### config.mk
export PLATFORM = asap7
export DESIGN_NAME = mem_io_unit
export DESIGN_NICKNAME = d
export VERILOG_FILES = /design/src/rtl/mem_io_pkg.sv /design/src/rtl/mem_io_fifo.sv /design/src/rtl/mem_io_unit.sv
export SDC_FILE = /design/constraint.sdc
export NUM_CORES = 1
export LEC_CHECK = 0
export BUFFER_PORTS_ARGS = -buffer_cell BUFx2_ASAP7_75t_R
export CAP_MARGIN = 40
export CORE_MARGIN = 3
export CORE_UTILIZATION = 49
export CORNER = BC
export CTS_BUF_LIST = BUFx4_ASAP7_75t_R BUFx8_ASAP7_75t_R
export CTS_CLUSTER_DIAMETER = 15
export DETAILED_ROUTE_END_ITERATION = 16
export GPL_TIMING_DRIVEN = 1
export PLACE_DENSITY = 0.76
export SETUP_SLACK_MARGIN = 10.0
export SLEW_MARGIN = 20
export SYNTH_ARGS = -nofsm -noshare
export SYNTH_HDL_FRONTEND = slang
export SYNTH_SLANG_ARGS = --single-unit
export TNS_END_PERCENT = 100
### constraint.sdc
# times in ps, capacitances in fF
create_clock -name clk -period 320 [get_ports clk]
set_input_delay 64 -clock clk [delete_from_list [all_inputs] [get_ports clk]]
set_output_delay 64 -clock clk [all_outputs]
set_load 1 [all_outputs]
### src/rtl/mem_io_pkg.sv
// rtl/mem_io_pkg.sv - opcode fields and shared constants for the load/store and byte-I/O unit
package mem_io_pkg;

  localparam logic [2:0] OPC_MEM  = 3'b111;
  localparam logic [2:0] OPC_IO   = 3'b011;
  localparam int         DIR_BIT  = 3;
  localparam int         TAG_NONE = 0;

  // Sign-extend the 16-bit immediate to the 32-bit operand width
  function automatic logic [31:0] sext_imm(input logic [15:0] v);
    return {{16{v[15]}}, v};
  endfunction

endpackage

### src/rtl/mem_io_fifo.sv
// rtl/mem_io_fifo.sv - synchronous FIFO with occupancy count, no empty bypass
module mem_io_fifo
  import mem_io_pkg::*;
#(
  parameter int WIDTH = 8,
  parameter int DEPTH = 4,
  localparam int PW = $clog2(DEPTH),
  localparam int CW = PW + 1
) (
  input  logic             clk,
  input  logic             rst,
  input  logic             push,
  input  logic [WIDTH-1:0] push_data,
  input  logic             pop,
  output logic             full,
  output logic             empty,
  output logic [WIDTH-1:0] head,
  output logic [CW-1:0]    count
);

  logic [WIDTH-1:0] mem_q [DEPTH];
  logic [WIDTH-1:0] mem_d [DEPTH];
  logic [PW-1:0]    wr_ptr_q, wr_ptr_d;
  logic [PW-1:0]    rd_ptr_q, rd_ptr_d;
  logic [CW-1:0]    cnt_q, cnt_d;
  logic             do_push, do_pop;

  assign full  = (cnt_q == CW'(DEPTH));
  assign empty = (cnt_q == '0);
  assign head  = empty ? '0 : mem_q[rd_ptr_q];
  assign count = cnt_q;

  // A full FIFO refuses pushes even when popped in the same cycle
  always_comb begin
    do_push  = push && !full;
    do_pop   = pop && !empty;
    mem_d    = mem_q;
    wr_ptr_d = wr_ptr_q;
    rd_ptr_d = rd_ptr_q;
    if (do_push) begin
      mem_d[wr_ptr_q] = push_data;
      wr_ptr_d        = wr_ptr_q + PW'(1);
    end
    if (do_pop) begin
      rd_ptr_d = rd_ptr_q + PW'(1);
    end
    cnt_d = cnt_q + CW'(do_push) - CW'(do_pop);
  end

  // Pointer and count registers; pointers wrap naturally at DEPTH
  always_ff @(posedge clk) begin
    if (rst) begin
      wr_ptr_q <= '0;
      rd_ptr_q <= '0;
      cnt_q    <= '0;
    end else begin
      wr_ptr_q <= wr_ptr_d;
      rd_ptr_q <= rd_ptr_d;
      cnt_q    <= cnt_d;
    end
  end

  // Storage needs no reset: head is masked while empty
  always_ff @(posedge clk) begin
    mem_q <= mem_d;
  end

endmodule

### src/rtl/mem_io_unit.sv
// rtl/mem_io_unit.sv - pipelined load/store plus FIFO-buffered byte I/O; MEM_IO_STAT_EN adds counters
module mem_io_unit
  import mem_io_pkg::*;
#(
  parameter int ADDR_W   = 17,
  parameter int TAG_W    = 6,
  parameter int MEM_LAT  = 2,
  parameter int IO_DEPTH = 4
) (
  input  logic              clk,
  input  logic              rst,
  input  logic [5:0]        ope,
  input  logic [31:0]       ds_val,
  input  logic [31:0]       dt_val,
  input  logic [TAG_W-1:0]  dd,
  input  logic [15:0]       imm,
  output logic              is_busy,
  output logic [TAG_W-1:0]  mem_addr,
  output logic [31:0]       mem_dd_val,
  output logic [TAG_W-1:0]  io_addr,
  output logic [31:0]       io_dd_val,
  output logic [ADDR_W-1:0] d_addr,
  output logic [31:0]       d_wdata,
  input  logic [31:0]       d_rdata,
  output logic              d_en,
  output logic              d_we,
  input  logic [7:0]        io_in_data,
  input  logic              io_in_vld,
  output logic              io_in_rdy,
  output logic [7:0]        io_out_data,
  output logic              io_out_vld,
  input  logic              io_out_rdy
`ifdef MEM_IO_STAT_EN
  ,
  output logic [31:0]       stat_loads,
  output logic [31:0]       stat_stores,
  output logic [31:0]       stat_io_stall
`endif
);

  localparam int CNT_W = $clog2(IO_DEPTH) + 1;

  logic              is_mem, is_io, is_ld, in_req, out_req, busy;
  logic [31:0]       addr_sum;
  logic              in_push, in_pop, in_full, in_empty;
  logic [7:0]        in_head;
  logic [CNT_W-1:0]  in_count, in_cnt_nxt;
  logic              out_push, out_pop, out_full, out_empty;
  logic [CNT_W-1:0]  out_count;

  logic [ADDR_W-1:0] d_addr_q, d_addr_d;
  logic [31:0]       d_wdata_q, d_wdata_d;
  logic              d_we_q, d_we_d;
  logic [TAG_W-1:0]  s1_tag_q, s1_tag_d;
  logic [TAG_W-1:0]  chain_q [MEM_LAT];
  logic [TAG_W-1:0]  chain_d [MEM_LAT];
  logic [TAG_W-1:0]  mem_addr_q, mem_addr_d;
  logic [31:0]       mem_dd_val_q, mem_dd_val_d;
  logic [TAG_W-1:0]  io_addr_q, io_addr_d;
  logic [31:0]       io_dd_val_q, io_dd_val_d;
  logic              io_in_rdy_q, io_in_rdy_d;

  logic              unused_ok;
  assign unused_ok = ^{ope[5:4], addr_sum[31:ADDR_W], out_count};

  // Opcode decode and the combinational stall decision
  always_comb begin
    is_mem   = (ope[2:0] == OPC_MEM);
    is_io    = (ope[2:0] == OPC_IO);
    is_ld    = ope[DIR_BIT];
    in_req   = is_io && is_ld;
    out_req  = is_io && !is_ld;
    busy     = (in_req && in_empty) || (out_req && out_full);
    addr_sum = ds_val + sext_imm(imm);
  end

  // FIFO handshakes; io_in_rdy is registered so it implies not-full
  always_comb begin
    in_push    = io_in_vld && io_in_rdy_q;
    in_pop     = in_req && !busy;
    out_push   = out_req && !busy;
    out_pop    = io_out_vld && io_out_rdy;
    in_cnt_nxt = in_count + CNT_W'(in_push) - CNT_W'(in_pop);
  end

  mem_io_fifo #(.WIDTH(8), .DEPTH(IO_DEPTH)) u_in_fifo (
    .clk       (clk),
    .rst       (rst),
    .push      (in_push),
    .push_data (io_in_data),
    .pop       (in_pop),
    .full      (in_full),
    .empty     (in_empty),
    .head      (in_head),
    .count     (in_count)
  );

  mem_io_fifo #(.WIDTH(8), .DEPTH(IO_DEPTH)) u_out_fifo (
    .clk       (clk),
    .rst       (rst),
    .push      (out_push),
    .push_data (ds_val[7:0]),
    .pop       (out_pop),
    .full      (out_full),
    .empty     (out_empty),
    .head      (io_out_data),
    .count     (out_count)
  );

  // Next state: RAM request stage, load tag chain, and both writeback ports
  always_comb begin
    d_addr_d  = d_addr_q;
    d_wdata_d = d_wdata_q;
    d_we_d    = 1'b0;
    s1_tag_d  = TAG_W'(TAG_NONE);
    if (is_mem) begin
      d_addr_d  = addr_sum[ADDR_W-1:0];
      d_wdata_d = dt_val;
      d_we_d    = !is_ld;
      if (is_ld) begin
        s1_tag_d = dd;
      end
    end
    chain_d[0] = s1_tag_q;
    for (int i = 1; i < MEM_LAT; i++) begin
      chain_d[i] = chain_q[i-1];
    end
    mem_addr_d   = chain_q[MEM_LAT-1];
    mem_dd_val_d = (chain_q[MEM_LAT-1] != TAG_W'(TAG_NONE)) ? d_rdata : 32'd0;
    io_addr_d    = TAG_W'(TAG_NONE);
    io_dd_val_d  = 32'd0;
    if (in_pop) begin
      io_addr_d   = dd;
      io_dd_val_d = {24'd0, in_head};
    end
    io_in_rdy_d = (in_cnt_nxt != CNT_W'(IO_DEPTH));
  end

  // Pipeline registers; reset discards any in-flight load tags
  always_ff @(posedge clk) begin
    if (rst) begin
      d_addr_q     <= '0;
      d_wdata_q    <= '0;
      d_we_q       <= 1'b0;
      s1_tag_q     <= '0;
      for (int i = 0; i < MEM_LAT; i++) begin
        chain_q[i] <= '0;
      end
      mem_addr_q   <= '0;
      mem_dd_val_q <= '0;
      io_addr_q    <= '0;
      io_dd_val_q  <= '0;
      io_in_rdy_q  <= 1'b0;
    end else begin
      d_addr_q     <= d_addr_d;
      d_wdata_q    <= d_wdata_d;
      d_we_q       <= d_we_d;
      s1_tag_q     <= s1_tag_d;
      chain_q      <= chain_d;
      mem_addr_q   <= mem_addr_d;
      mem_dd_val_q <= mem_dd_val_d;
      io_addr_q    <= io_addr_d;
      io_dd_val_q  <= io_dd_val_d;
      io_in_rdy_q  <= io_in_rdy_d;
    end
  end

  assign is_busy    = busy;
  assign mem_addr   = mem_addr_q;
  assign mem_dd_val = mem_dd_val_q;
  assign io_addr    = io_addr_q;
  assign io_dd_val  = io_dd_val_q;
  assign d_addr     = d_addr_q;
  assign d_wdata    = d_wdata_q;
  assign d_we       = d_we_q;
  assign d_en       = 1'b1;
  assign io_in_rdy  = io_in_rdy_q;
  assign io_out_vld = !out_empty;

`ifdef MEM_IO_STAT_EN
  logic [31:0] stat_loads_q, stat_loads_d;
  logic [31:0] stat_stores_q, stat_stores_d;
  logic [31:0] stat_io_stall_q, stat_io_stall_d;

  // Event counters wrap at 2^32
  always_comb begin
    stat_loads_d    = stat_loads_q + 32'(is_mem && is_ld);
    stat_stores_d   = stat_stores_q + 32'(is_mem && !is_ld);
    stat_io_stall_d = stat_io_stall_q + 32'(busy);
  end

  // Counter registers
  always_ff @(posedge clk) begin
    if (rst) begin
      stat_loads_q    <= '0;
      stat_stores_q   <= '0;
      stat_io_stall_q <= '0;
    end else begin
      stat_loads_q    <= stat_loads_d;
      stat_stores_q   <= stat_stores_d;
      stat_io_stall_q <= stat_io_stall_d;
    end
  end

  assign stat_loads    = stat_loads_q;
  assign stat_stores   = stat_stores_q;
  assign stat_io_stall = stat_io_stall_q;
`endif

endmodule
### asap7_excerpts/config.mk
# From asap7/config.mk (excerpt)
# The design's config.mk overrides what is set with ?=.
export DONT_USE_CELLS          = *x1p*_ASAP7* *xp*_ASAP7*
export DONT_USE_CELLS          += SDF* ICG*
export PLACE_DENSITY ?= 0.60
export MIN_ROUTING_LAYER       ?= M2
export MIN_CLK_ROUTING_LAYER   ?= M4
export MAX_ROUTING_LAYER       ?= M7
### asap7_excerpts/tech.lef
# From asap7/lef/asap7_tech_1x_201209.lef (excerpt)
LAYER M2
  TYPE ROUTING ;
  DIRECTION HORIZONTAL ;
  WIDTH 0.018 ;
  PITCH 0.045 0.036 ;
END M2
LAYER M3
  TYPE ROUTING ;
  DIRECTION VERTICAL ;
  PITCH 0.036 ;
  WIDTH 0.018 ;
END M3
LAYER M4
  TYPE ROUTING ;
  DIRECTION HORIZONTAL ;
  PITCH 0.048 ;
  WIDTH 0.024 ;
END M4
LAYER M5
  TYPE ROUTING ;
  DIRECTION VERTICAL ;
  PITCH 0.048 ;
  WIDTH 0.024 ;
END M5
LAYER M6
  TYPE ROUTING ;
  DIRECTION HORIZONTAL ;
  PITCH 0.064 ;
  WIDTH 0.032 ;
END M6
LAYER M7
  TYPE ROUTING ;
  DIRECTION VERTICAL ;
  PITCH 0.064 ;
  WIDTH 0.032 ;
  TYPE ROUTING ;
  DIRECTION VERTICAL ;
END M7
# From asap7/lef/asap7sc7p5t_28_R_1x_220121a.lef (excerpt)
SITE asap7sc7p5t
  CLASS CORE ;
  SIZE 0.054 BY 0.270 ;
END asap7sc7p5t
### asap7_excerpts/setRC.tcl
# From asap7/setRC.tcl (excerpt)
# Resistance in kohm and capacitance in fF, per um of wire. Final timing uses extracted values instead.
set_layer_rc -layer M2 -resistance 4.62311E-02 -capacitance 1.84542E-01
set_layer_rc -layer M3 -resistance 3.63251E-02 -capacitance 1.53955E-01
set_layer_rc -layer M4 -resistance 2.03083E-02 -capacitance 1.89434E-01
set_layer_rc -layer M5 -resistance 1.93005E-02 -capacitance 1.71593E-01
set_layer_rc -layer M6 -resistance 1.18619E-02 -capacitance 1.76146E-01
set_layer_rc -layer M7 -resistance 1.25311E-02 -capacitance 1.47030E-01
set_wire_rc -signal -resistance 3.23151E-02 -capacitance 1.73323E-01
set_wire_rc -clock -resistance 5.13971E-02 -capacitance 1.44549E-01
### asap7_excerpts/cells.lib
/* An excerpt, not the whole library; the values are those that the flow read. It holds, for a
   selection of cell families, the type with the most instances after synthesis of the first run. It
   also covers part of the worst setup path after synthesis of the first run. Delay tables are given
   for some arcs of that path. Further tables are examples, with their first few index points only.
   Units and nominal conditions, the same in each file, are given once. Other cells, attributes and
   tables are omitted. */
/* asap7/lib/NLDM/asap7sc7p5t_INVBUF_RVT_FF_nldm_220122.lib.gz */
library (asap7sc7p5t_INVBUF_RVT_FF_nldm_211120) {
  delay_model : table_lookup;
  capacitive_load_unit (1,ff);
  leakage_power_unit : "1pW";
  time_unit : "1ps";
  voltage_unit : "1V";
  nom_temperature : 0;
  nom_voltage : 0.77;
  operating_conditions (PVT_0P77V_0C) {
    process : 1;
    temperature : 0;
    voltage : 0.77;
  }
  cell (INVx1_ASAP7_75t_R) {
    area : 0.04374;
    leakage_power () {
      value : 32.6162;
    }
    pin (Y) {
      direction : output;
      function : "!A";
    }
    pin (A) {
      direction : input;
      capacitance : 0.683716;
    }
  }
}
/* asap7/lib/NLDM/asap7sc7p5t_OA_RVT_FF_nldm_211120.lib.gz */
library (asap7sc7p5t_OA_RVT_FF_nldm_211120) {
  power_lut_template (power_template_7x7_x1) {
    variable_1 : input_transition_time;
    variable_2 : total_output_net_capacitance;
  }
  cell (OA211x2_ASAP7_75t_R) {
    area : 0.11664;
    leakage_power () {
      value : 109.87;
    }
    pin (Y) {
      direction : output;
      function : "(A1 * B * C) + (A2 * B * C)";
      internal_power () {
        related_pin : "C";
        when : "(!A1 * A2 * B)";
        rise_power (power_template_7x7_x1) {
          index_1 ("5, 10");
          index_2 ("1.44, 2.88, 5.76");
          values ( \
            "0.241871, 0.248194, 0.257926", \
            "0.239628, 0.245737, 0.255553" \
          );
        }
      }
    }
    pin (A1) {
      direction : input;
      capacitance : 0.541166;
    }
    pin (A2) {
      direction : input;
      capacitance : 0.570419;
    }
    pin (B) {
      direction : input;
      capacitance : 0.437017;
    }
    pin (C) {
      direction : input;
      capacitance : 0.447261;
    }
  }
}
/* asap7/lib/NLDM/asap7sc7p5t_SIMPLE_RVT_FF_nldm_211120.lib.gz */
library (asap7sc7p5t_SIMPLE_RVT_FF_nldm_250407) {
  lu_table_template (delay_template_7x7) {
    variable_1 : input_net_transition;
    variable_2 : total_output_net_capacitance;
  }
  cell (AND2x2_ASAP7_75t_R) {
    area : 0.08748;
    cell_leakage_power : 91.3895;
    leakage_power () {
      value : 91.3895;
    }
    pin (Y) {
      direction : output;
      function : "(A * B)";
    }
    pin (A) {
      direction : input;
      capacitance : 0.565527;
    }
    pin (B) {
      direction : input;
      capacitance : 0.577011;
    }
  }
  cell (NAND2x1_ASAP7_75t_R) {
    area : 0.08748;
    cell_leakage_power : 73.0228;
    leakage_power () {
      value : 73.0228;
    }
    pin (Y) {
      direction : output;
      function : "(!A) + (!B)";
      timing () {
        related_pin : "B";
        timing_sense : negative_unate;
        timing_type : combinational;
        cell_fall (delay_template_7x7) {
          index_1 ("5, 10, 20, 40, 80, 160, 320");
          index_2 ("0.72, 1.44, 2.88, 5.76, 11.52, 23.04, 46.08");
          values ( \
            "5.07962, 6.60964, 9.56679, 15.401, 26.994, 50.1675, 96.4414", \
            "6.2146, 8.04685, 11.0664, 16.9149, 28.5445, 51.6913, 98.0291", \
            "7.52647, 9.95867, 13.8238, 19.9753, 31.6101, 54.7895, 101.113", \
            "9.01385, 12.2779, 17.3905, 25.3686, 37.7962, 60.9974, 107.375", \
            "10.4924, 14.7092, 21.5665, 32.2384, 48.427, 73.4517, 119.847", \
            "11.2839, 16.9624, 26.0131, 40.2937, 61.8858, 94.5008, 144.766", \
            "10.0819, 17.6799, 29.8127, 48.5209, 77.6413, 121.129, 186.739" \
          );
        }
      }
    }
    pin (A) {
      direction : input;
      capacitance : 1.07898;
    }
    pin (B) {
      direction : input;
      capacitance : 1.08055;
    }
  }
  cell (XNOR2x2_ASAP7_75t_R) {
    area : 0.16038;
    pin (Y) {
      direction : output;
      function : "(A * B) + (!A * !B)";
      timing () {
        related_pin : "B";
        timing_sense : non_unate;
        timing_type : combinational;
        cell_rise (delay_template_7x7) {
          index_1 ("5, 10, 20, 40, 80, 160, 320");
          index_2 ("1.44, 2.88, 5.76, 11.52, 23.04, 46.08, 92.16");
          values ( \
            "20.2804, 22.5535, 26.6155, 34.3538, 49.5949, 79.9903, 140.713", \
            "21.748, 24.0141, 28.081, 35.8203, 51.0566, 81.4498, 142.173", \
            "24.3823, 26.647, 30.717, 38.4573, 53.7024, 84.1071, 144.818", \
            "27.984, 30.251, 34.3231, 42.0639, 57.2969, 87.6904, 148.423", \
            "33.1852, 35.4639, 39.5367, 47.2814, 62.5536, 92.9038, 153.617", \
            "40.6356, 42.9341, 47.0218, 54.7773, 70.0252, 100.459, 161.107", \
            "51.6216, 53.9281, 58.0407, 65.8239, 81.1063, 111.496, 172.279" \
          );
        }
      }
    }
    pin (A) {
      direction : input;
      capacitance : 1.08224;
    }
    pin (B) {
      direction : input;
      capacitance : 1.01434;
    }
  }
}
/* asap7/lib/NLDM/asap7sc7p5t_SEQ_RVT_FF_nldm_220123.lib */
library (asap7sc7p5t_SEQ_RVT_FF_nldm_220123) {
  power_lut_template (passive_power_template_7x1) {
    variable_1 : input_transition_time;
  }
  cell (DFFHQNx1_ASAP7_75t_R) {
    area : 0.2916;
    leakage_power () {
      value : 150.698;
    }
    pin (QN) {
      direction : output;
      function : "IQN";
    }
    pin (CLK) {
      direction : input;
      capacitance : 0.52201;
      internal_power () {
        when : "(!D * !QN)";
        fall_power (passive_power_template_7x1) {
          index_1 ("5, 10, 20");
          values ( \
            "0.729938, 0.724046, 0.718802" \
          );
        }
      }
    }
    pin (D) {
      direction : input;
      capacitance : 0.62135;
    }
    ff (IQN,IQNN) {
      clocked_on : "CLK";
      next_state : "!D";
    }
  }
}
== Yosys cells after proc, flatten, opt, wreduce, memory -nomap -nowiden ==
Cells that the tools add are included.
Storage, ports and cells
  register bits: 223
  logic and storage cells: 98
Operators by class
  add/sub/neg operators: 11
  magnitude comparators: 6
  equality and inequality tests: 5
  mux-type cells: 13
  bitwise gates (word level): 8
  reduce and logical (&&, ||, !) cells: 29
Operators by type and width (count)
  32-bit bitwise mux: 2
  8-bit two-way mux: 7
  8-bit binary-select mux with 2-bit select: 2
  8-bit demux with 2-bit select: 2
  17-bit adder: 1
  1-bit logical AND: 14
  3-bit >= comparator, second input constant: 4
  2-bit NOT with 3-bit output: 4
  3-bit by 1-bit adder with 3-bit output: 3
  3-bit == test, second input constant: 3
  3-bit by 1-bit subtractor with 3-bit output: 3
  2-bit by 1-bit adder with 2-bit output, second input constant: 4
  1-bit zero test: 6
  3-bit zero test: 2
  3-bit by 1-bit less-than comparator with 1-bit output, second input constant: 2
  6-bit nonzero test: 1
  2-bit OR reduction: 3
  3-bit OR reduction: 2
  1-bit NOT: 4
  3-bit by 2-bit == test with 1-bit output, second input constant: 1
  3-bit != test, second input constant: 1
  1-bit logical OR: 1

== Depth between registers and ports, before layout ==
Gate-level depths: netlist of the first run.
  depth in word-level cells: 9
  mapped depth: 10
  depth with buffers taken out: 9

== Cells and area by module ==
From an unflattened synthesis of the first run, not the netlist that was laid out.
Unflattened totals
  cell total of the unflattened synthesis: 1032
  area, all modules: 133.203 um2
Modules (own cells, without submodules)
  mem_io_unit: instances 1, cells an instance 596, area an instance 77.551 um2, sequential area each 35.284 um2
  mem_io_fifo (u_in_fifo): instances 1, cells an instance 218, area an instance 27.833 um2, sequential area each 11.372 um2
  mem_io_fifo (u_out_fifo): instances 1, cells an instance 218, area an instance 27.819 um2, sequential area each 11.372 um2

== Least setup slack after synthesis of the first run ==
OpenSTA, ideal clock, no wires.
  path type: reg2reg
  from: register u_out_fifo.cnt_q[1] (netlist: u_out_fifo.count[1])
  to: register u_out_fifo.cnt_q[2] (netlist: u_out_fifo.count[2])
  library setup time: 15.0 ps
  arrival time: 234.3 ps
  data required time: 305.0 ps
  slack: 70.6 ps
  stages on the path, launching flop included: 10
  buffers on the path: 0
  period minus slack after synthesis: 249.4 ps
  path through: DFFHQNx1 AND2x2 NAND2x1 AND2x2 AO21x1 OA211x2 FAx1 XNOR2x2 XNOR2x2 AND2x2
Between the ends
  elaborated cells between the ends (all ways): 13
  those cells by class: add/sub: 2; eq/ne: 1; reduce/logical: 10
RTL lines
  start: declaration: line mem_io_fifo.sv:25  | logic [CW-1:0] cnt_q, cnt_d;
  start signal: assignment: line mem_io_fifo.sv:59  | cnt_q <= cnt_d;
  3-bit zero test (*): line mem_io_fifo.sv:29  | assign empty = (cnt_q == '0);
  1-bit zero test (*): line mem_io_unit.sv:178  | assign io_out_vld = !out_empty;
  via io_out_vld: line mem_io_unit.sv:31  | output logic io_out_vld,
  1-bit logical AND: line mem_io_unit.sv:82  | out_pop = io_out_vld && io_out_rdy;
  1-bit logical AND (*): line mem_io_fifo.sv:36  | do_pop = pop && !empty;
  3-bit by 1-bit subtractor with 3-bit output (*): line mem_io_fifo.sv:47  | cnt_d = cnt_q + CW'(do_push) - CW'(do_pop);
Mark *: on every way through the listed nets, which the timed path passes. The rest lies on a longest branch.
A chain may end at the register's enable or synchronous reset.

== Worst setup path in the final report of the first run ==
  from: register u_out_fifo.rd_ptr_q[1]
  to: output port io_out_data[2]
Between the ends
  word-level cells in the longest chain between the ends: 5
RTL lines
  start: declaration: line mem_io_fifo.sv:24  | logic [PW-1:0] rd_ptr_q, rd_ptr_d;
  start signal: assignment: line mem_io_fifo.sv:58  | rd_ptr_q <= rd_ptr_d;
  2-bit NOT with 3-bit output (not written as such): line mem_io_fifo.sv:30  | assign head = empty ? '0 : mem_q[rd_ptr_q];
  8-bit binary-select mux with 2-bit select: line mem_io_fifo.sv:30
  8-bit two-way mux (not written as such) (2 in a row): line mem_io_fifo.sv:30
  8-bit two-way mux: line mem_io_fifo.sv:30
  end: declaration: line mem_io_unit.sv:30  | output logic [7:0] io_out_data,
Every way passes these cells. The select of a mux whose other input is x is not followed.

== Use of the excerpt's cells after synthesis of the first run ==
Cells by type
  DFFHQNx1: count 199, total area 58.028 um2
  INVx1: count 154, total area 6.736 um2
  AND2x2: count 85, total area 7.436 um2
  NAND2x1: count 80, total area 6.998 um2
  OA211x2: count 74, total area 8.631 um2
  XNOR2x2: count 20, total area 3.208 um2
  types not in the excerpt (32): count 394, total area 39.730 um2
  all cells: count 1006, total area 130.768 um2

== Worst setup path after synthesis of the first run, arc by arc ==
OpenSTA, ideal clock, no wires.
Start of the path
  path type: reg2reg
  clock arrival at the launching flip-flop: 0.0 ps
Arc by arc
  DFFHQNx1: pins CLK->QN, transitions rise->rise, slew at the input 0.0 ps, output load 3.70 fF, cell delay 43.6 ps
  AND2x2: pins B->Y, transitions rise->rise, slew at the input 30.5 ps, output load 2.28 fF, cell delay 22.0 ps
  NAND2x1: pins B->Y, transitions rise->fall, slew at the input 11.4 ps, output load 6.61 fF, cell delay 19.1 ps
  AND2x2: pins B->Y, transitions fall->fall, slew at the input 34.8 ps, output load 3.71 fF, cell delay 25.8 ps
  AO21x1: pins A2->Y, transitions fall->fall, slew at the input 13.3 ps, output load 1.35 fF, cell delay 17.7 ps
  OA211x2: pins B->Y, transitions fall->fall, slew at the input 10.5 ps, output load 1.65 fF, cell delay 27.7 ps
  FAx1: pins CI->CON, transitions fall->rise, slew at the input 11.8 ps, output load 1.01 fF, cell delay 17.0 ps
  XNOR2x2: pins B->Y, transitions rise->fall, slew at the input 30.3 ps, output load 0.92 fF, cell delay 28.1 ps
  XNOR2x2: pins B->Y, transitions fall->rise, slew at the input 7.6 ps, output load 0.58 fF, cell delay 19.7 ps
  AND2x2: pins B->Y, transitions rise->rise, slew at the input 6.9 ps, output load 0.62 fF, cell delay 13.7 ps
At the end point
  arrival time: 234.3 ps
  data required time: 305.0 ps
  slack: 70.6 ps

==> impl_metrics.json, run 1 <==
{
  "status": "finished clean",
  "cp-start-kind": "flip-flop",
  "rsz0062_at_grt": "false",
  "hold_class": "in -> reg",
  "gp_congestion": 0.534,
  "yosysWarnings": 1,
  "wl_per_cell_microns": 2.26,
  "yosysTopAreaCell": "DFFHQNx1",
  "drt_wl_total_mm": 3.05,
  "setup_viol": 0,
  "cp_max_fo": 9,
  "avgSynthCellArea_sq_um": 0.130,
  "synth-seq-cells": 199,
  "yosysSeqAreaShare_pct": 44.4,
  "synth_cell_types": 38,
  "cts_made_buffers": 17,
  "fin_nets": 1354,
  "num_vias": 8759,
  "hpwl_mm": 2.42,
  "grt_max_degree": 39,
  "drtPass1Iterations": 4,
  "die_w_microns": 22.3,
  "stdcell_area_sq_um": 154,
  "rrSetupSlack_ps": 63,
  "dieArea_sq_um": 499,
  "path_clk_slew_ps": 20,
  "num-fill-cells": 1333,
  "timing.hold.ws_ps": 11.8,
  "hold_viol_final": 0,
  "vdd_drop_max_v": 0.00899,
  "drv_cap": 0,
  "clockRootBuffer": "BUFx4",
  "cts_tree": "built",
  "ys_async_sr_fraction_pct": 0,
  "r2r-start": "u_out_fifo.count[1]",
  "p_leak_nw": 101,
  "rows": 59,
  "finalClockSkew_ps": 3.81,
  "place_area_sq_um": 147,
  "io_buffers": 231,
  "ctsHoldBuffers": 0,
  "cts.sinks": 199,
  "cts_max_level": 4,
  "synth_area_sq_um": 131,
  "drv_slew": 0,
  "antenna_cells": 0,
  "worstMarginPinSlew_ps": 124,
  "fin_crit_ps": 290,
  "synthTopCellsByArea": "DFFHQNx1, OA211x2, AND2x2",
  "syn2layout_area_growth_pct": 17.6,
  "multiInputGateArea_sq_um": 59.5,
  "cts_resized": 0,
  "clock_latency_ps": 60,
  "route.detailed.drc": 0,
  "yosys.cell_count.top_type": "DFFHQNx1",
  "required_ps": 256,
  "grt_pass1_wl_mm": 4.53,
  "total_power_mw": 2.60,
  "initial_core_util_pct": 50.3,
  "endpoint_kind": "primary output",
  "period_share_pct": 90.6,
  "cts_setup_buffers": 0,
  "fin_setup_tns_ps": 0,
  "startpoint": "u_out_fifo.rd_ptr_q[1]",
  "relSlewSlack_pct": 61.3,
  "grt_pass1_vias": 8190,
  "synth-main-ff-cell": "DFFHQNx1",
  "worstPathArrival_ps": 226,
  "die_y_microns": 22.3,
  "synth_commonest_cells": "DFFHQNx1, INVx1, AND2x2",
  "endpoint": "io_out_data[2]",
  "overflow": 0,
  "rr_worst_depth": 9,
  "vias_per_cell": 6.51,
  "core-area_sq_um": 260,
  "syn_inst": 1006,
  "drtAntennaViolNets": 0,
  "layout-drive-gt1-share_pct": 47.1,
  "track_usage_pct": 7.15,
  "final-seq-area_sq_um": 58.0,
  "yosysTopAreaCellShare_pct": 44.4,
  "fmax_mhz": 3450,
  "cts_buffer_depth": 2,
  "crit_type": "reg -> out",
  "drtIter0Drc": 230,
  "power.density_nw_per_um2": 16900,
  "r2r-end": "u_out_fifo.count[2]",
  "io_pins": 274
}
[sequential cells by signal, indices dropped and copies added (netlist names)]
| name | count |
|---|---|
| d_we | 1 |
| mem_addr | 6 |
| u_in_fifo.count | 3 |
| mem_addr_d | 6 |
| mem_dd_val | 32 |
| u_out_fifo.count | 3 |
| u_in_fifo.wr_ptr_q | 2 |
| u_out_fifo.wr_ptr_q | 2 |
| u_out_fifo.rd_ptr_q | 2 |
| io_addr | 6 |
| u_in_fifo.mem_q | 32 |
| d_addr | 17 |
| s1_tag_q | 6 |
| io_dd_val | 8 |
| io_in_rdy | 1 |
| d_wdata | 32 |
| u_in_fifo.rd_ptr_q | 2 |
| u_out_fifo.mem_q | 32 |
| chain_d | 6 |
[metal layers]
metal | vias to the layer above | GRT usage [%] | wire length (microns)
M1 | 3608 | - | -
M2 | 4448 | 13.2 | 998
M3 | 507 | 12.9 | 1300
M4 | 194 | 4.92 | 430
M5 | 2 | 4.55 | 319
M6 | 0 | 0 | 0
M7 | - | 0 | 0
[cell usage in the layout, fill, tap and decap left out, types with 16 or more instances in the layout]
master / instances
OA211x2: 74
TIELOx1: 24
BUFx8: 16
AND4x1: 22
INVx1: 154
AND2x2: 85
AO21x1: 53
BUFx2: 231
NAND2x1: 80
OA21x2: 53
AND3x1: 21
NOR2x1: 41
DFFHQNx1: 199
OR2x2: 39
XNOR2x2: 20
[worst min-delay path by stage]
stage                startpoint        endpoint  depth (start not counted)
floorplan           s1_tag_q[0]      chain_d[0]                          1
global placement     chain_d[2]   mem_addr_d[2]                          1
detailed placement   chain_d[2]   mem_addr_d[2]                          1
CTS                 d_rdata[15]  mem_dd_val[15]                          2
global route        d_rdata[11]  mem_dd_val[11]                          2
finish              d_rdata[18]  mem_dd_val[18]                          2
[critical path, stage by stage, from the launching register on]
cell and delay (ps):
DFFHQNx1 57, INVx1 33, OA211x2 40, OA21x2 17, BUFx2 14
[cell type report]
cell class	count	area share, %
clock buffer	17	1.89
clock inverter	15	2.64
inverter	154	4.38
multi-input combinational	575	38.7
sequential	199	37.7
tap	118	2.24
tie	25	0.711
timing repair buffer	243	11.7
[power breakdown]
part	internal (mW)	total, mW	switching [mW]
Clock	0.303	0.758	0.455
Sequential	1.11	1.18	0.0717
Combinational	0.374	0.661	0.287
Total	1.79	2.60	0.813
[stage by stage]
stage / cells / utilization, % / setup WS [ps]
detailed placement: 1314 / 56.5 / 40.6
global route: 1346 / 59.2 / 20.3
finish: 1346 / 59.2 / 29.9
CTS: 1346 / 59.2 / 28.5
floorplan: 1029 / - / 70.6
global placement: 1314 / 56.5 / 42.0
[kinds of logic after synthesis]
family	Yosys count	synth area share, %
buffers and inverters	230	10.1
AND/OR/NAND/NOR	315	21.9
XOR/XNOR	36	4.43
other	2	0.0669
AO/OA/AOI/OAI	211	17.7
flip-flops	199	44.4
adder cells (fa/ha/maj)	13	1.47
No activity file was read; power rests on OpenSTA's default activity.
==> run 2, diff against run 1 <==
==> constraint.sdc (replaced) <==
# times in ps, capacitances in fF
create_clock -name clk -period 370 [get_ports clk]
set_input_delay 74 -clock clk [delete_from_list [all_inputs] [get_ports clk]]
set_output_delay 74 -clock clk [all_outputs]
set_load 1 [all_outputs]
==> run 2 against run 1 <==
Effect of this change: power fell by 13%; flip-flop and latch count unchanged; via count grew 0.19%; clock power is 13% lower; first-iteration DRC count shrank 19%; wire length rose by 0.53%; die area stayed put; critical endpoint is now io_out_data[6]; largest cell class unchanged.
==> impl_metrics.json, run 2 (synthesis results as in run 1) <==
{
  "fmax_mhz": 3330,
  "hpwl_mm": 2.43,
  "track_usage_pct": 7.21,
  "num_vias": 8776,
  "vdd_drop_max_v": 0.00900,
  "p_leak_nw": 101,
  "dpl_worst_slack_ps": 79.2,
  "path_clk_slew_ps": 24,
  "cts_tree": "built",
  "multiInputGateArea_sq_um": 59.5,
  "ctsHoldBuffers": 0,
  "grt_pass1_wl_mm": 4.56,
  "layout-drive-gt1-share_pct": 47.1,
  "overflow": 0,
  "vias_per_cell": 6.52,
  "m3_length_mm": 1.33,
  "fin_setup_tns_ps": 0,
  "fin_crit_ps": 301,
  "cts_resized": 0,
  "rows": 59,
  "cts.sinks": 199,
  "required_ps": 296,
  "hold_viol_final": 0,
  "io_buffers": 231,
  "final_cell_mix": "BUFx2, DFFHQNx1, INVx1",
  "final-seq-area_sq_um": 58.0,
  "drtPass1Iterations": 4,
  "syn2layout_area_growth_pct": 17.5,
  "route.layer.m2.wl_mm": 1.03,
  "finalClockSkew_ps": 4.33,
  "antenna_cells": 0,
  "post_layout_nonfiller_instances": 1345,
  "io_pins": 274,
  "power.density_nw_per_um2": 14700,
  "crit_type": "reg -> out",
  "drv_slew": 0,
  "grt_pass1_vias": 8192,
  "die_w_microns": 22.3,
  "cp_max_fo": 9,
  "wl_per_cell_microns": 2.28,
  "setup_viol": 0,
  "place_area_sq_um": 147,
  "gp_congestion": 0.527,
  "rr_worst_depth": 9,
  "drtIter0Drc": 187,
  "drtAntennaViolNets": 0,
  "core-area_sq_um": 260,
  "cts_buffer_depth": 2,
  "worstMarginPinSlew_ps": 145,
  "status": "finished clean",
  "layout_commonest_cell": "BUFx2",
  "drv_cap": 0,
  "cts_max_level": 4,
  "num-fill-cells": 1351,
  "dr_wl_m4_microns": 413,
  "grt_max_degree": 35,
  "clockRootBuffer": "BUFx4",
  "relSlewSlack_pct": 54.7,
  "setup_ws_ps": 69.3,
  "cts_made_buffers": 17,
  "cts_setup_buffers": 0,
  "hold_class": "in -> reg",
  "drt_wl_total_mm": 3.06,
  "dieArea_sq_um": 499,
  "cp-start-kind": "flip-flop",
  "dp.cells": 1313,
  "stdcell_area_sq_um": 154,
  "rsz0062_at_grt": "false",
  "fin_nets": 1353,
  "worstPathArrival_ps": 227,
  "min_path_cells": 2,
  "die_y_microns": 22.3,
  "period_share_pct": 81.3,
  "clock_latency_ps": 61,
  "initial_core_util_pct": 50.3,
  "route.detailed.drc": 0,
  "endpoint_kind": "primary output"
}
run 2: cell count changes in the layout (fill, tap and decap cells not counted):
cell / change
CKINVDCx8: +1
BUFx3: +1
INVx8: -2
CKINVDCx9p33: -1
INVx13: +1
CKINVDCx11: +1
CKINVDCx10: +2
CKINVDCx14: -1
CKINVDCx12: -1
BUFx6f: -2
run 2: area by class of cell:
cell class,count,area share (%)
Clock buffer,17,1.89
Clock inverter,15,2.72
Inverter,154,4.38
Multi-Input combinational cell,575,38.7
Sequential cell,199,37.8
Tap cell,118,2.24
Tie cell,25,0.712
Timing Repair Buffer,242,11.6
run 2: routing by layer:
| metal | GRT usage, % | vias to the layer above | share of wire, % |
|---|---|---|---|
| M6 | 0 | 0 | 0 |
| M4 | 4.64 | 207 | 13 |
| M7 | 0 | - | 0 |
| M5 | 4.19 | 2 | 9.6 |
| M3 | 13.3 | 540 | 43 |
| M1 | - | 3605 | - |
| M2 | 13.6 | 4422 | 33 |
run 2: worst paths after layout:
path	startpoint	endpoint	slack, ps
setup / recovery	u_out_fifo.rd_ptr_q[1]	io_out_data[6]	69
hold / removal	d_rdata[13]	mem_dd_val[13]	21
setup reg to reg	u_out_fifo.count[1]	u_out_fifo.count[2]	112
hold reg to reg	chain_d[0]	mem_addr_d[0]	29
run 2: power by group:
part	switching (mW)	leakage, nW	total [mW]	internal (mW)
Clock	0.394	4.80	0.657	0.263
Sequential	0.0622	31.3	1.02	0.960
Combinational	0.249	64.9	0.572	0.323
run 2: stage by stage:
stage | power [mW] | util, % | hold WS, ps
global route | 2.32 | 59.1 | 16.2
floorplan | 1.52 | - | 32.8
global placement | 1.63 | 56.4 | 32.9
detailed placement | 1.63 | 56.4 | 33.0
finish | 2.25 | 59.1 | 20.7
CTS | 2.27 | 59.1 | 20.5
run 2: critical path, stage by stage (launching register included):
cell      delay [ps]
DFFHQNx1          57
INVx1             33
OA211x2           40
OA21x2            17
BUFx2             14
==> run 3, diff against run 2 <==
--- a/config.mk
+++ b/config.mk
@@ -14,7 +14,7 @@
 export CTS_CLUSTER_DIAMETER = 15
 export DETAILED_ROUTE_END_ITERATION = 16
 export GPL_TIMING_DRIVEN = 1
-export PLACE_DENSITY = 0.76
+export PLACE_DENSITY = 0.79
 export SETUP_SLACK_MARGIN = 10.0
 export SLEW_MARGIN = 20
 export SYNTH_ARGS = -nofsm -noshare
==> constraint.sdc (replaced) <==
# times in ps, capacitances in fF
create_clock -name clk -period 243 [get_ports clk]
set_input_delay 48.6 -clock clk [delete_from_list [all_inputs] [get_ports clk]]
set_output_delay 48.6 -clock clk [all_outputs]
set_load 1 [all_outputs]
==> run 3 against run 2 <==
Effect of this change: the run now ends with setup timing unresolved; count of clock-buffer cells in the layout stayed put; global-route usage up 0.24 points; clock skew grew 1.1 ps; final area increased by 5.0%; critical path type unchanged; critical endpoint is now io_out_data[4]; largest power group unchanged.
==> impl_metrics.json, run 3 (synthesis results as in run 1) <==
{
  "status": "complete, but fails checks",
  "violations": "setup timing",
  "wl_per_cell_microns": 2.24,
  "setup_viol": 8,
  "num-fill-cells": 1268,
  "power.density_nw_per_um2": 22100,
  "hold_class": "in -> reg",
  "setup_ws_ps": -6.32,
  "post_layout_nonfiller_instances": 1422,
  "grt_max_degree": 45,
  "io_pins": 274,
  "timing.hold.ws_ps": 2.26,
  "core-area_sq_um": 260,
  "grt_pass1_wl_mm": 4.73,
  "p_sw_share_pct": 31.6,
  "clkPwrFrac_pct": 28.8,
  "initial_core_util_pct": 50.3,
  "route.layer.m2.wl_mm": 1.05,
  "rows": 59,
  "crit_type": "reg -> out",
  "track_usage_pct": 7.45,
  "fin_setup_tns_ps": -45.9,
  "cts_max_level": 4,
  "grt_pass1_vias": 8639,
  "io_buffers": 231,
  "drtIter0Drc": 235,
  "power_switching_mw": 1.13,
  "path_clk_slew_ps": 21,
  "fin_crit_ps": 249,
  "syn2layout_area_growth_pct": 23.4,
  "combPwrFrac_pct": 27.6,
  "rrSetupSlack_ps": 22,
  "antenna_cells": 0,
  "num_vias": 9229,
  "die_y_microns": 22.3,
  "cp-start-kind": "flip-flop",
  "fin_nets": 1430,
  "hold_viol_final": 0,
  "finalClockSkew_ps": 5.45,
  "hpwl_mm": 2.46,
  "route.detailed.drc": 0,
  "required_ps": 194,
  "cts.sinks": 199,
  "gp_congestion": 0.527,
  "intPower_mw": 2.44,
  "cp_max_fo": 9,
  "seq_power_share_pct": 43.6,
  "endpoint_kind": "primary output",
  "clockRootBuffer": "BUFx4",
  "min_path_cells": 2,
  "m3_length_mm": 1.45,
  "period_share_pct": 103,
  "die_w_microns": 22.3,
  "dp.cells": 1345,
  "cts_tree": "built",
  "layout-drive-gt1-share_pct": 50.8,
  "vias_per_cell": 6.49,
  "layout_commonest_cell": "BUFx2",
  "cts_buffer_depth": 2,
  "relSlewSlack_pct": 74.0,
  "dr_wl_m4_microns": 401,
  "total_power_mw": 3.57,
  "cts_made_buffers": 17,
  "fmax_mhz": 4010,
  "clock_latency_ps": 62,
  "vdd_drop_max_v": 0.0112,
  "dieArea_sq_um": 499,
  "drtAntennaViolNets": 0,
  "rsz0062_at_grt": "true",
  "drv_slew": 0,
  "drtPass1Iterations": 4,
  "drv_cap": 0,
  "worstPathArrival_ps": 201,
  "p_leak_nw": 108,
  "rr_worst_depth": 9,
  "final_cell_mix": "BUFx2, DFFHQNx1, INVx1",
  "worstMarginPinSlew_ps": 83.1,
  "overflow": 0,
  "drt_wl_total_mm": 3.19
}
==> run 3: cell types whose count changed in the layout (fill, tap and decap cells not counted), sizes merged <==
| cell | delta |
|---|---|
| CKINVDC | +1 |
| BUF | +77 |
| INV | -1 |
==> run 3: worst paths after layout <==
path                          start                   to
max          u_out_fifo.rd_ptr_q[0]       io_out_data[4]
min                   io_in_data[6]  u_in_fifo.mem_q[30]
min reg2reg             s1_tag_q[4]           chain_d[4]
max reg2reg      u_in_fifo.count[0]   u_in_fifo.count[2]
==> run 3: what timing repair did <==
item,CTS,global route
hold endpoints to repair,44,5
setup endpoints to repair,8,10
setup buffers,0,1
cloned,0,2
hold buffers,38,4
resized for setup,10,8
==> run 3: critical path, stage by stage (launching register included) <==
cell	delay [ps]
DFFHQNx2	53
BUFx12f	18
NAND2x1	7
OA211x2	25
OA21x2	17
BUFx3	13
==> run 3: final cells by class <==
type                       count  area (sq um)  area share [%]
sequential                   199          58.1            36.0
tie                           25          1.09           0.678
inverter                     154          6.75            4.18
timing repair buffer         319          24.6            15.2
multi-input combinational    575          59.8            37.1
tap                          118          3.44            2.13
clock inverter                15          4.71            2.92
clock buffer                  17          2.90            1.80
==> run 3: routing by layer <==
layer / part of all wire [%] / vias to the layer above / global-route usage, %
M4: 13 / 192 / 4.67
M7: 0 / - / 0
M1: - / 3760 / -
M6: 0 / 0 / 0
M2: 33 / 4740 / 13.6
M5: 9.0 / 0 / 4.15
M3: 45 / 537 / 14.3
==> run 3: metrics by stage <==
stage | setup slack, ps | utilization (%) | cell area [sq um]
after floorplan | 8.64 | - | 132
after global placement | -5.78 | 57.7 | 150
after detailed placement | -6.16 | 57.7 | 150
after CTS | -5.18 | 61.8 | 160
after global routing | -14.8 | 62.1 | 161
final | -6.32 | 62.1 | 161
==> run 3: power by group through the flow <==
stage	clock network [mW]	logic (mW)	registers (mW)
3_3_place_gp	0	0.924	1.60
3_5_place_dp	0	0.933	1.60
6_report	1.03	0.985	1.56
4_1_cts	1.04	0.968	1.55
5_1_grt	1.07	1.04	1.56
2_1_floorplan	0	0.726	1.60
